<file path="src/rtl/bios_shadow_copy.sv">
// Boot-time shadow copy engine: walks the BIOS ROM one word at a time, writes each
// word to RAM over a ready handshake and keeps a 16-bit checksum of the words accepted.
module bios_shadow_copy #(
    parameter int          WORDS     = 4096,
    parameter logic [17:0] SRC_BASE  = 18'h00000,
    parameter logic [17:0] DST_BASE  = 18'h00000,
    parameter int          READ_WAIT = 1
) (
    input  logic        clk,
    input  logic        rst_n,
    input  logic        start,
    output logic [17:0] bios_addr,
    output logic [1:0]  bios_be,
    output logic        bios_ce,
    input  logic [15:0] bios_data,
    output logic [17:0] ram_addr,
    output logic [15:0] ram_wdata,
    output logic        ram_we,
    input  logic        ram_ready,
    output logic        busy,
    output logic        done,
    output logic [15:0] checksum
);
    typedef enum logic [1:0] {IDLE, READ, WRITE, DONE} state_t;

    // The index is 17 bits wide so that WORDS = 65536 can still reach its last word.
    localparam logic [16:0] LAST  = 17'(WORDS - 1);
    localparam logic [3:0]  WLAST = 4'(READ_WAIT - 1);

    state_t      state, nxt_state;
    logic [16:0] index, nxt_index;
    logic [3:0]  wcnt, nxt_wcnt;
    logic [17:0] nxt_bios_addr, nxt_ram_addr;
    logic [1:0]  nxt_bios_be;
    logic        nxt_bios_ce, nxt_ram_we, nxt_busy, nxt_done;
    logic [15:0] nxt_ram_wdata, nxt_checksum;
    logic [17:0] idx18;

    assign idx18 = {1'b0, index};

    always_ff @(posedge clk or negedge rst_n) begin
        if (!rst_n) begin
            state     <= IDLE;
            index     <= '0;
            wcnt      <= '0;
            bios_addr <= '0;
            bios_be   <= '0;
            bios_ce   <= 1'b0;
            ram_addr  <= '0;
            ram_wdata <= '0;
            ram_we    <= 1'b0;
            busy      <= 1'b0;
            done      <= 1'b0;
            checksum  <= '0;
        end else begin
            state     <= nxt_state;
            index     <= nxt_index;
            wcnt      <= nxt_wcnt;
            bios_addr <= nxt_bios_addr;
            bios_be   <= nxt_bios_be;
            bios_ce   <= nxt_bios_ce;
            ram_addr  <= nxt_ram_addr;
            ram_wdata <= nxt_ram_wdata;
            ram_we    <= nxt_ram_we;
            busy      <= nxt_busy;
            done      <= nxt_done;
            checksum  <= nxt_checksum;
        end
    end

    always_comb begin
        nxt_state     = state;
        nxt_index     = index;
        nxt_wcnt      = wcnt;
        nxt_bios_addr = bios_addr;
        nxt_bios_be   = bios_be;
        nxt_bios_ce   = bios_ce;
        nxt_ram_addr  = ram_addr;
        nxt_ram_wdata = ram_wdata;
        nxt_ram_we    = ram_we;
        nxt_busy      = busy;
        nxt_done      = done;
        nxt_checksum  = checksum;
        case (state)
            IDLE, DONE: begin
                if (start) begin
                    nxt_state     = READ;
                    nxt_index     = '0;
                    nxt_wcnt      = '0;
                    nxt_checksum  = '0;
                    nxt_busy      = 1'b1;
                    nxt_done      = 1'b0;
                    nxt_bios_ce   = 1'b1;
                    nxt_bios_be   = 2'b11;
                    nxt_bios_addr = SRC_BASE;
                end
            end
            READ: begin
                if (wcnt == WLAST) begin
                    nxt_state     = WRITE;
                    nxt_ram_wdata = bios_data;
                    nxt_ram_addr  = DST_BASE + idx18;
                    nxt_ram_we    = 1'b1;
                    nxt_bios_ce   = 1'b0;
                    nxt_bios_be   = 2'b00;
                end else begin
                    nxt_wcnt = wcnt + 4'd1;
                end
            end
            WRITE: begin
                // Address and data stay registered while ram_ready is low, so a stall is free.
                if (ram_ready) begin
                    nxt_checksum = checksum + ram_wdata;
                    nxt_ram_we   = 1'b0;
                    if (index == LAST) begin
                        nxt_state = DONE;
                        nxt_busy  = 1'b0;
                        nxt_done  = 1'b1;
                    end else begin
                        nxt_state     = READ;
                        nxt_index     = index + 17'd1;
                        nxt_wcnt      = '0;
                        nxt_bios_ce   = 1'b1;
                        nxt_bios_be   = 2'b11;
                        nxt_bios_addr = SRC_BASE + idx18 + 18'd1;
                    end
                end
            end
            default: nxt_state = IDLE;
        endcase
    end
endmodule

</file>
<file path="config.mk">
export PLATFORM = asap7
export DESIGN_NAME = bios_shadow_copy
export DESIGN_NICKNAME = d
export VERILOG_FILES = /design/src/rtl/bios_shadow_copy.sv
export SDC_FILE = /design/constraint.sdc
export NUM_CORES = 1
export LEC_CHECK = 0
export BUFFER_PORTS_ARGS = -buffer_cell BUFx2_ASAP7_75t_R
export CORE_AREA = 1 1 10.6 15.5
export CORNER = BC
export DETAILED_ROUTE_END_ITERATION = 8
export DIE_AREA = 0 0 11.6 16.5
export PLACE_DENSITY = 0.78
export SLEW_MARGIN = 25
export SYNTH_ARGS = -nofsm -noshare
export SYNTH_HDL_FRONTEND = slang
export SYNTH_SLANG_ARGS = --single-unit
export TNS_END_PERCENT = 30
</file>
<file path="constraint.sdc">
# times in ps, capacitances in fF
create_clock -name clk -period 260 [get_ports clk]
set_input_delay 26 -clock clk [delete_from_list [all_inputs] [get_ports clk]]
set_output_delay 26 -clock clk [all_outputs]
set_load 0.5 [all_outputs]
</file>
* Yosys cells after proc, flatten, opt, wreduce, memory -nomap -nowiden
Cells that the tools add are included. W data, S select, Z words.
Cells by class: $add $sub $neg 4, equality and inequality tests 10, multiplexer cells 41, reductions and logical operators 13
Operator list (count):
- $mux W18 | 3
- $mux W17 | 3
- $pmux W18 S2 | 1
- $pmux W17 S2 | 1
- $mux W16 | 2
- $pmux W16 S2 | 1
- $add A17 B1 Y18 const B | 1
- $add A17 B1 Y17 const B | 1
- $eq A17 B12 Y1 const B | 1
- $add A16 B16 Y16 | 1
- $mux W2 | 8
- $mux W4 | 4
- $reduce_and A4 Y1 | 4
- $ne A2 B2 Y1 const B | 6
- $pmux W2 S3 | 2
- $pmux W4 S3 | 1
- $mux W1 | 11
- $reduce_and A3 Y1 | 3
- $pmux W1 S2 | 3
- $add A4 B1 Y4 const B | 1
- $eq A2 B2 Y1 const B | 2
- $logic_not A4 Y1 | 1
- $reduce_bool A2 Y1 | 2
- $pmux W1 S3 | 1
- 4 further kinds | 4
Storage, ports and cells: register bits after elaboration 96, input bits 20, output and inout port bits 74, word-level logic and storage cells 80

* Logic depth before layout (Yosys ltp)
Gate-level depths: netlist of run 1.
depth after elaboration 4, mapped depth 9, depth with buffers taken out 9

* Worst setup path before layout of run 1
No wires, ideal clock.
path kind register -> register, start point register, netlist name bios_addr[7], end point register bios_addr[17], arrival time 237.3 ps, data required time 244.2 ps, slack 7.0 ps, stages on the path, launching flop included 8, path buffers 0, cell sequence DFFASRHQNx1 -> OR5x1 -> OR5x1 -> OR2x2 -> OR3x1 -> OR3x1 -> OR2x2 -> OAI22x1
RTL lines:
- end signal: assignment | line 59 | bios_addr <= nxt_bios_addr;
- end: declaration | line 12 | output logic [17:0] bios_addr,

* Final worst setup path of run 1
start point register ram_wdata[1], end point register checksum[11]
Between the ends: longest elaborated chain between the ends 3
Ends and longest elaborated chain:
- start: declaration | line 17 | output logic [15:0] ram_wdata,
- start signal: assignment | line 63 | ram_wdata <= nxt_ram_wdata;
- $add A16 B16 Y16 | line 113 | nxt_checksum = checksum + ram_wdata;
- $mux W16 | line 112 | if (ram_ready) begin
- $pmux W16 S2 | line 84 | case (state)
- end signal: assignment | line 67 | checksum <= nxt_checksum;
- end: declaration | line 22 | output logic [15:0] checksum
Every way passes these cells. The select of a mux whose other input is x is not followed. A chain may end at the register's enable or synchronous reset.

==> results of run 1 <==
-- routing by layer --
| metal | GRT usage, % | vias to the layer above |
|---|---|---|
| M1 | - | 2007 |
| M2 | 18.61 | 2936 |
| M3 | 22.57 | 285 |
| M4 | 2.271 | 72 |
| M5 | 3.800 | 0 |
| M6 | 0 | 0 |
| M7 | 0 | - |
-- cells in the mapped netlist (4+ instances only) --
master and count:
OR3x1 14, XNOR2x2 16, DFFASRHQNx1 77, NOR2x1 10, OA21x2 37, INVx1 79, AO21x1 42, AND4x1 4
AND2x2 42, AND3x1 16, NAND2x1 37, AO221x1 5, MAJx2 9, XOR2x2 12, OR2x2 14, BUFx2 27
OAI21x1 22, OA211x2 9, OAI22x1 4, AO22x1 5
-- final cells by class --
class                      instances  area share [%]
multi-input combinational        325           39.98
sequential                        77           33.64
timing repair buffer             146           12.94
inverter                          79           3.999
tie                               78           3.932
tap                              106           3.562
clock buffer                      10           1.328
clock inverter                     6          0.6217
-- worst max-delay path, stage by stage (launching register included) --
cell and delay (ps):
DFFASRHQNx1 48, BUFx3 18, OA211x2 28, OR5x1 40, AO21x1 19, AO22x1 25
OA211x2 27, OA211x2 22, AO221x1 22
-- repair_timing --
| action | in CTS | in global routing |
|---|---|---|
| endpoints found under the setup margin | 0 | 2 |
| gates resized for setup | 0 | 1 |
| hold buffers | 12 | 6 |
| setup buffers | 0 | 2 |
| endpoints found under the hold margin | 30 | 6 |
-- path summary, 6_finish.rpt --
path	from	to	slack, ps
hold reg to reg	ram_we	ram_we	39
setup reg to reg	ram_wdata[1]	checksum[11]	6
min in group asynchronous	rst_n	ram_wdata[12]	13
hold / removal	bios_data[1]	ram_wdata[1]	2
max in group asynchronous	rst_n	ram_wdata[3]	204
setup / recovery	ram_wdata[1]	checksum[11]	6
-- per-stage QoR --
stage	cell area [µm²]	utilization, %	hold WS (ps)	instances
6_report	86.77	63.44	1.947	827
4_1_cts	86.14	62.98	0.01281	819
3_5_place_dp	83.57	61.10	37.57	791
2_1_floorplan	72.89	-	9.097	588
5_1_grt	86.77	63.44	0.1236	827
3_3_place_gp	83.57	61.10	36.83	791
-- report_power, final --
group	internal, µW	leakage [µW]	switching [µW]
clock	124	0.00132	175
sequential	615	0.00850	162
combinational	879	0.0371	785
total	1620	0.0469	1120
-- registers in the layout, indices dropped and copies added, names as in the netlist --
register	flops
bios_addr	18
bios_be	1
busy	1
checksum	16
done	1
ram_addr	17
ram_wdata	16
ram_we	1
state	2
wcnt	4
-- cell families after synthesis --
| logic type | synth area share (%) |
|---|---|
| fa+ha+maj | 1.991 |
| flops | 41.96 |
| buf+inv | 8.049 |
| simple gates | 19.62 |
| compound gates | 21.80 |
| other cells | 0.1258 |
| xor+xnor | 6.456 |
==> qor.csv, run 1 <==
stage;metric;value;unit
sta;setup_viol_count_final;0;
power_and_ir_drop;max-vdd-ir-drop;9.677;mV
die;die_y;16.50;µm
final_layout;most-common-layout-cells;BUFx2 (110), INVx1 (78), DFFASRHQNx1 (77), TIEHIx1 (77);
final_layout;multi_input_area;34.69;µm²
die;io_pins;94;
min_path;hold_path_depth;3;
die;design.core.area;136.8;µm²
grt;grt.total_usage;9.749;%
clock_network;clk_pin_slew;19;ps
final_layout;final_nets;737;
sta;setup_ws;5.997;ps
power_and_ir_drop;leakagePower;0.04689;µW
grt;grt_max_degree;58;
clock_network;cts_tree;done;
route;highest_layer;M5;
yosys;ys_ff_latch;77;
route;drtIter0Drc;112;
yosys;synthCells;512;
sta;worstMarginPinSlew;126.1;ps
yosys;ys_async_sr_fraction;100.0;%
critical_path;required;305;ps
critical_path;end_kind;flip-flop;
placed_design;routabilityCongestion;0.5689;
route;vias;5300;
final_layout;layout_commonest_cell;BUFx2;
yosys;ys_seq_area_share;41.96;%
yosys;netlist_area;69.56;µm²
min_path;min_path_type;input port to flip-flop;
power_and_ir_drop;power;2741;µW
clock_network;numCtsBuffers;9;
placed_design;place_ws;4.645;ps
yosys;synthTopCellsByArea;DFFASRHQNx1 (42%), OA21x2 (5.4%), AND2x2 (5.3%);
die;die_x;11.60;µm
die;rows;53;
run;drv_cap;0;
yosys;synth_top_area_share;41.96;%
route;drt_drc_violations_left;0;
die;dieArea;191.4;µm²
yosys;yosys.area.top_type;DFFASRHQNx1;
placed_design;io_buffer_count;92;
yosys;yosysWarnings;1;
sta;finalCritPeriodShare;97.69;%
sta;min_period;254.0;ps
route;routed_wl;1504;µm
route;drt-m2-wl;471;µm
route;drt.antenna.violating_nets;0;
route;via_per_inst;6.409;
route;wl_per_cell;1.819;µm
final_layout;num_antenna_cells;0;
clock_network;cts_root_buf;BUFx4;
clock_network;cts.sinks;77;
sta;finClkSkew;3.918;ps
clock_network;clockBufferDepth;2;
yosys;synthFlopType;DFFASRHQNx1;
critical_path;cp-start-kind;flip-flop;
yosys;syn_area_per_cell;0.1359;µm²
sta;fin_tns_setup;0;ps
sta;max-slew-margin-rel;60.60;%
critical_path;worst_ep_arrival_time;299;ps
critical_path;r2r_cells;8;
power_and_ir_drop;power_density;31600;nW/µm²
grt;grt_pass1_vias;5177;
clock_network;insertion_delay;49;ps
run_status;status;completed;
sta;fmax;3937;MHz
grt;overflow;0;
sta;slew_viol_final;0;
final_layout;drive_above_1_share;43.13;%
route;wl_m3;844;µm
sta;grt_setup_unrepaired;no;
clock_network;h-tree-depth;3;
route;dr.pass1.iters;4;
final_layout;synthToLayoutAreaGrowth;24.73;%
final_layout;n_fill_cell;739;
grt;grt_first_pass_wirelength;2403;µm
sta;hold_viol;0;
die;start_util;50.86;%
route;wl_m4;122;µm
critical_path;crit_type;flip-flop to flip-flop;
critical_path;crit_fanout;3;
placed_design;hpwlAfterDp;1169;µm
final_layout;regArea;29.19;µm²
yosys;synth_cell_types;40;
Power figures use the tool's default switching activity.
==> run 2: changes to the inputs <==
- CORE_AREA: 1 1 10.6 15.5 -> 1 1 10.2 14.9
- DIE_AREA: 0 0 11.6 16.5 -> 0 0 11.2 15.9
- PLACE_DENSITY: 0.78 -> 0.8
- clock period: 260 -> 290 ps (I/O delays scaled with it)
==> qor.csv, run 2 (synthesis results as in run 1) <==
stage;metric;value;unit
run_status;status;complete, but fails checks;
run_status;violations;hold timing;
die;rows;51;
grt;grt_first_pass_wirelength;2307;µm
critical_path;r2r_cells;9;
die;io_pins;94;
route;drt.antenna.violating_nets;0;
clock_network;cts_hold_buf;0;
clock_network;insertion_delay;48;ps
sta;hold_viol;2;
route;vias;5138;
final_layout;num_antenna_cells;0;
sta;finalCritPeriodShare;92.35;%
clock_network;clockBufferDepth;2;
grt;grt_pass1_vias;4983;
route;routed_wl;1442;µm
power_and_ir_drop;leakagePower;0.04385;µW
route;via_per_inst;6.554;
sta;fmax;3734;MHz
power_and_ir_drop;power_density;28730;nW/µm²
route;wl_per_cell;1.839;µm
placed_design;hpwlAfterDp;1128;µm
route;drtIter0Drc;126;
critical_path;crit_type;flip-flop to flip-flop;
die;start_util;55.35;%
die;die_x;11.20;µm
route;dr.pass1.iters;4;
sta;min_period;267.8;ps
die;design.core.area;125.7;µm²
min_path;min_path_type;input port to asynchronous set/reset pin;
clock_network;cts_resized;0;
clock_network;clk_pin_slew;19;ps
grt;grt.total_usage;10.06;%
critical_path;crit_fanout;4;
critical_path;end_kind;flip-flop;
sta;finClkSkew;3.943;ps
clock_network;numCtsBuffers;9;
clock_network;cts.sinks;77;
run;drv_cap;0;
final_layout;synthToLayoutAreaGrowth;20.12;%
sta;fin_tns_setup;0;ps
die;die_y;15.90;µm
clock_network;h-tree-depth;3;
sta;slew_viol_final;0;
critical_path;worst_ep_arrival_time;303;ps
final_layout;regMostFlops;bios_addr;
final_layout;final_nets;698;
final_layout;layout_commonest_cell;BUFx2;
final_layout;n_fill_cell;668;
clock_network;cts_setup_buffers;0;
sta;worst_hold_slack;-0.8710;ps
sta;setup_viol_count_final;0;
sta;grt_setup_unrepaired;no;
clock_network;cts_tree;done;
clock_network;cts_root_buf;BUFx4;
placed_design;routabilityCongestion;0.5793;
critical_path;required;326;ps
final_layout;most-common-layout-cells;BUFx2 (92), INVx1 (79), DFFASRHQNx1 (77), TIEHIx1 (77);
sta;setup_ws;22.18;ps
final_layout;drive_above_1_share;39.74;%
die;dieArea;178.1;µm²
placed_design;io_buffer_count;92;
placed_design;place_ws;26.35;ps
sta;max-slew-margin-rel;46.20;%
route;drt_drc_violations_left;0;
critical_path;cp-start-kind;flip-flop;
grt;overflow;0;
grt;grt_max_degree;44;
power_and_ir_drop;max-vdd-ir-drop;7.763;mV
final_layout;largest_reg_flops;18;
final_layout;reg_top3;bios_addr (18), ram_addr (17);
sta;worstMarginPinSlew;172.2;ps
run 2: worst paths after layout:
check                      slack, ps            end           from
max reg2reg                       22   checksum[12]    checksum[1]
min                             -0.9  ram_wdata[15]          rst_n
min in group clk                   3  ram_wdata[11]  bios_data[11]
max                               22   checksum[12]    checksum[1]
min reg2reg                       38         ram_we         ram_we
max in group asynchronous        222  ram_wdata[13]          rst_n
run 2: power breakdown:
| part | total, µW | leakage [µW] | internal (µW) | switching [µW] |
|---|---|---|---|---|
| Clock | 269 | 0.00134 | 112 | 158 |
| Combinational | 1410 | 0.0340 | 744 | 662 |
| Sequential | 725 | 0.00850 | 552 | 173 |
| Total | 2400 | 0.0439 | 1410 | 993 |
run 2: worst max-delay path, stage by stage, from the launching register on:
cell and delay [ps]:
DFFASRHQNx1 52, INVx1 19, FAx1 25, MAJx2 26, OA211x2 27, OR4x1 32, AND2x2 22, OAI21x1 12
XNOR2x2 23, AO221x1 18
run 2: per-stage QoR:
step	power (µW)	utilization [%]	instance area, µm²	cells
3_3_place_gp	2114	65.14	81.85	768
6_report	2401	66.49	83.56	784
2_1_floorplan	1871	-	72.89	588
3_5_place_dp	2138	65.14	81.85	768
4_1_cts	2405	66.49	83.56	784
5_1_grt	2485	66.49	83.56	784
run 2: metal layers:
metal / wire length (µm) / vias up / global-route usage (%) / share of wire [%]
M6: 0 / 0 / 0 / 0
M1: - / 1929 / - / -
M3: 824 / 276 / 23.94 / 57
M5: 51 / 0 / 2.735 / 3.5
M7: 0 / - / 0 / 0
M4: 119 / 69 / 2.955 / 8.3
M2: 447 / 2864 / 18.72 / 31
run 2: final cells by class:
type                    count  area [µm²]  share of cell area (%)
clock inverters             6      0.5540                  0.6631
tie cells                  78       3.412                   4.083
clock buffers              10       1.152                   1.378
repair buffers            107       8.136                   9.737
well taps                 102       2.974                   3.560
flip-flops and latches     77       29.19                   34.93
inverters                  79       3.455                   4.135
multi-input cells         325       34.69                   41.51
==> run 3: changes to the inputs <==
--- a/config.mk
+++ b/config.mk
@@ -6,10 +6,11 @@
 export NUM_CORES = 1
 export LEC_CHECK = 0
+export ABC_AREA = 1
 export BUFFER_PORTS_ARGS = -buffer_cell BUFx2_ASAP7_75t_R
-export CORE_AREA = 1 1 10.2 14.9
+export CORE_AREA = 1 1 10.5 15.4
 export CORNER = BC
 export DETAILED_ROUTE_END_ITERATION = 8
-export DIE_AREA = 0 0 11.2 15.9
-export PLACE_DENSITY = 0.8
+export DIE_AREA = 0 0 11.5 16.4
+export PLACE_DENSITY = 0.81
 export SLEW_MARGIN = 25
 export SYNTH_ARGS = -nofsm -noshare
==> constraint.sdc (replaced) <==
# times in ps, capacitances in fF
create_clock -name clk -period 290 [get_ports clk]
set_input_delay 14.5 -clock clk [delete_from_list [all_inputs] [get_ports clk]]
set_output_delay 14.5 -clock clk [all_outputs]
set_load 0.5 [all_outputs]
==> qor.csv, run 3 <==
stage;metric;value;unit
run_status;status;complete, but fails checks;
run_status;violations;hold timing;
sta;fmax;4012;MHz
final_layout;most-common-layout-cells;BUFx2 (136), INVx1 (95), NOR2x1 (92);
yosys;syn_area_per_cell;0.1287;µm²
critical_path;required;324;ps
yosys;synthTopCellsByCount;INVx1 (95), NOR2x1 (93), NAND2x1 (85), DFFASRHQNx1 (77), OAI21x1 (50);
power_and_ir_drop;combPwrFrac;59.6;%
sta;min_period;249.2;ps
grt;overflow;0;
die;dieArea;188.6;µm²
die;die_y;16.40;µm
sta;finalCritPeriodShare;85.94;%
yosys;synth_most_common_cell;INVx1;
final_layout;reg_top3;bios_addr (18), ram_addr (17);
clock_network;cts_root_buf;BUFx4;
placed_design;hpwlAfterDp;1187;µm
yosys;synthCells;589;
route;wl_per_cell;1.697;µm
sta;grt_setup_unrepaired;no;
clock_network;clockBufferDepth;2;
placed_design;io_buffer_count;92;
critical_path;cp-start-kind;flip-flop;
critical_path;reg2reg_from;state[0];
grt;grt_max_degree;45;
critical_path;end_kind;flip-flop;
sta;setup_viol_count_final;0;
final_layout;final_nets;823;
critical_path;crit_type;flip-flop to flip-flop;
yosys;yosys.area.top_type;DFFASRHQNx1;
yosys;synthFlopType;DFFASRHQNx1;
final_layout;largest_reg_flops;18;
route;drt.antenna.violating_nets;0;
run;drv_cap;0;
route;drtIter0Drc;120;
yosys;ys_seq_area_share;38.49;%
sta;finClkSkew;3.821;ps
clock_network;numCtsBuffers;9;
sta;max-slew-margin-rel;49.54;%
power_and_ir_drop;internal_power;1073;µW
power_and_ir_drop;netSwitchingPower;1051;µW
final_layout;regMostFlops;bios_addr;
sta;slew_viol_final;0;
power_and_ir_drop;seq_power_share;28.9;%
min_path;min_path_type;input port to asynchronous set/reset pin;
route;drt_drc_violations_left;0;
clock_network;clk_pin_slew;20;ps
yosys;synth_top_area_share;38.49;%
placed_design;routabilityCongestion;0.5594;
yosys;synth_cell_types;31;
die;design.core.area;135.2;µm²
clock_network;insertion_delay;48;ps
yosys;ys_ff_latch;77;
placed_design;place_ws;47.83;ps
clock_network;cts.sinks;77;
sta;setup_ws;40.78;ps
clock_network;h-tree-depth;3;
clock_network;cts_resized;0;
yosys;synthTopCellsByArea;DFFASRHQNx1 (38%), NOR2x1 (11%), NAND2x1 (9.8%);
final_layout;synthToLayoutAreaGrowth;22.63;%
grt;grt.total_usage;10.22;%
die;start_util;56.08;%
yosys;netlist_area;75.83;µm²
power_and_ir_drop;power_density;22840;nW/µm²
power_and_ir_drop;p_sw_share;49.49;%
route;dr.pass1.iters;4;
route;routed_wl;1549;µm
sta;fin_tns_setup;0;ps
power_and_ir_drop;max-vdd-ir-drop;7.047;mV
final_layout;num_antenna_cells;0;
grt;grt_pass1_vias;5477;
die;die_x;11.50;µm
clock_network;cts_tree;done;
power_and_ir_drop;pwr-share-clk;11.5;%
yosys;ys_async_sr_fraction;100.0;%
final_layout;layout_commonest_cell;BUFx2;
critical_path;r2r_cells;11;
critical_path;rrSetupSlack;41;ps
power_and_ir_drop;leakagePower;0.04700;µW
die;io_pins;94;
clock_network;cts_setup_buffers;0;
route;vias;5492;
critical_path;worst_ep_arrival_time;283;ps
route;via_per_inst;6.015;
critical_path;crit_fanout;17;
critical_path;crit-reg2reg-capture;bios_addr[4];
sta;worstMarginPinSlew;161.5;ps
final_layout;drive_above_1_share;28.62;%
sta;worst_hold_slack;-0.1734;ps
yosys;yosysWarnings;1;
die;rows;53;
grt;grt_first_pass_wirelength;2516;µm
sta;hold_viol;1;
run 3: cell count changes after synthesis, sizes merged, moves of 11 or more:
cell,previous run,this run
AND3,16,5
OA21,37,8
OAI21,22,50
AOI21,3,21
AND2,42,13
NAND2,37,98
OR2,15,0
NOR2,10,97
XNOR2,16,4
BUF,29,17
OR3,16,1
INV,79,102
run 3: critical path, stage by stage, from the launching register on:
cell	delay [ps]
DFFASRHQNx1	52
INVx2	13
NOR2x2	19
INVx2	11
NOR2x1	8
AO21x2	24
NOR2x2	21
INVx4	8
AOI21x1	9
BUFx3	35
NAND2x1	13
NAND2x1	10
run 3: final cells by class:
cell class / instances / area, µm²
Clock inverter: 5 / 0.4228
Fill cell: 716 / 42.24
Multi-Input combinational cell: 391 / 40.55
Tie cell: 78 / 3.412
Tap cell: 106 / 3.091
Clock buffer: 11 / 1.064
Timing Repair Buffer: 143 / 10.67
Sequential cell: 77 / 29.19
Inverter: 102 / 4.593
run 3: logic make-up after synthesis:
group           synth area share [%]
fa+ha+maj                     0.2692
flops                          38.49
xor+xnor                       5.287
other cells                   0.1154
compound gates                 19.82
simple gates                   28.01
buf+inv                        7.998
run 3: worst max-delay path by stage:
stage | cells after the start | slack (ps) | startpoint | endpoint
after global placement | 11 | 56 | state[0] | bios_addr[4]
after detailed placement | 10 | 48 | state[1] | bios_addr[3]
after CTS | 11 | 45 | state[0] | bios_addr[4]
final | 11 | 41 | state[0] | bios_addr[4]
after global routing | 10 | 32 | state[1] | bios_addr[4]
after floorplan | 11 | 52 | state[0] | bios_addr[9]
run 3: power by group through the flow:
stage,clock [µW],combinational (µW),sequential (µW)
after global routing,257,1320,623
after global placement,0,1210,617
after detailed placement,0,1230,622
after floorplan,0,1050,593
after CTS,247,1270,613
final,244,1270,614
run 3: routing by layer:
layer	up-vias	wire [µm]	track usage, %
M1	2167	-	-
M2	2958	479	19.77
M5	0	63	3.059
M4	72	129	2.435
M6	0	0	0
M3	295	876	24.10
M7	-	0	0
run 3: what timing repair did:
| item | in CTS | in global routing |
|---|---|---|
| endpoints found under the setup margin | 0 | 0 |
| endpoints found under the hold margin | 50 | 1 |
| hold buffers | 41 | 1 |
run 3: through the flow:
step | hold WS, ps | cell area (µm²) | total power, µW | cells | util, %
floorplan | -2.404 | 79.15 | 1645 | 665 | -
global placement | 29.36 | 88.44 | 1830 | 855 | 65.40
detailed placement | 29.47 | 88.44 | 1851 | 855 | 65.40
CTS | 0.004434 | 92.92 | 2126 | 912 | 68.71
global route | 0.2802 | 92.99 | 2200 | 913 | 68.77
finish | -0.1734 | 92.99 | 2124 | 913 | 68.77
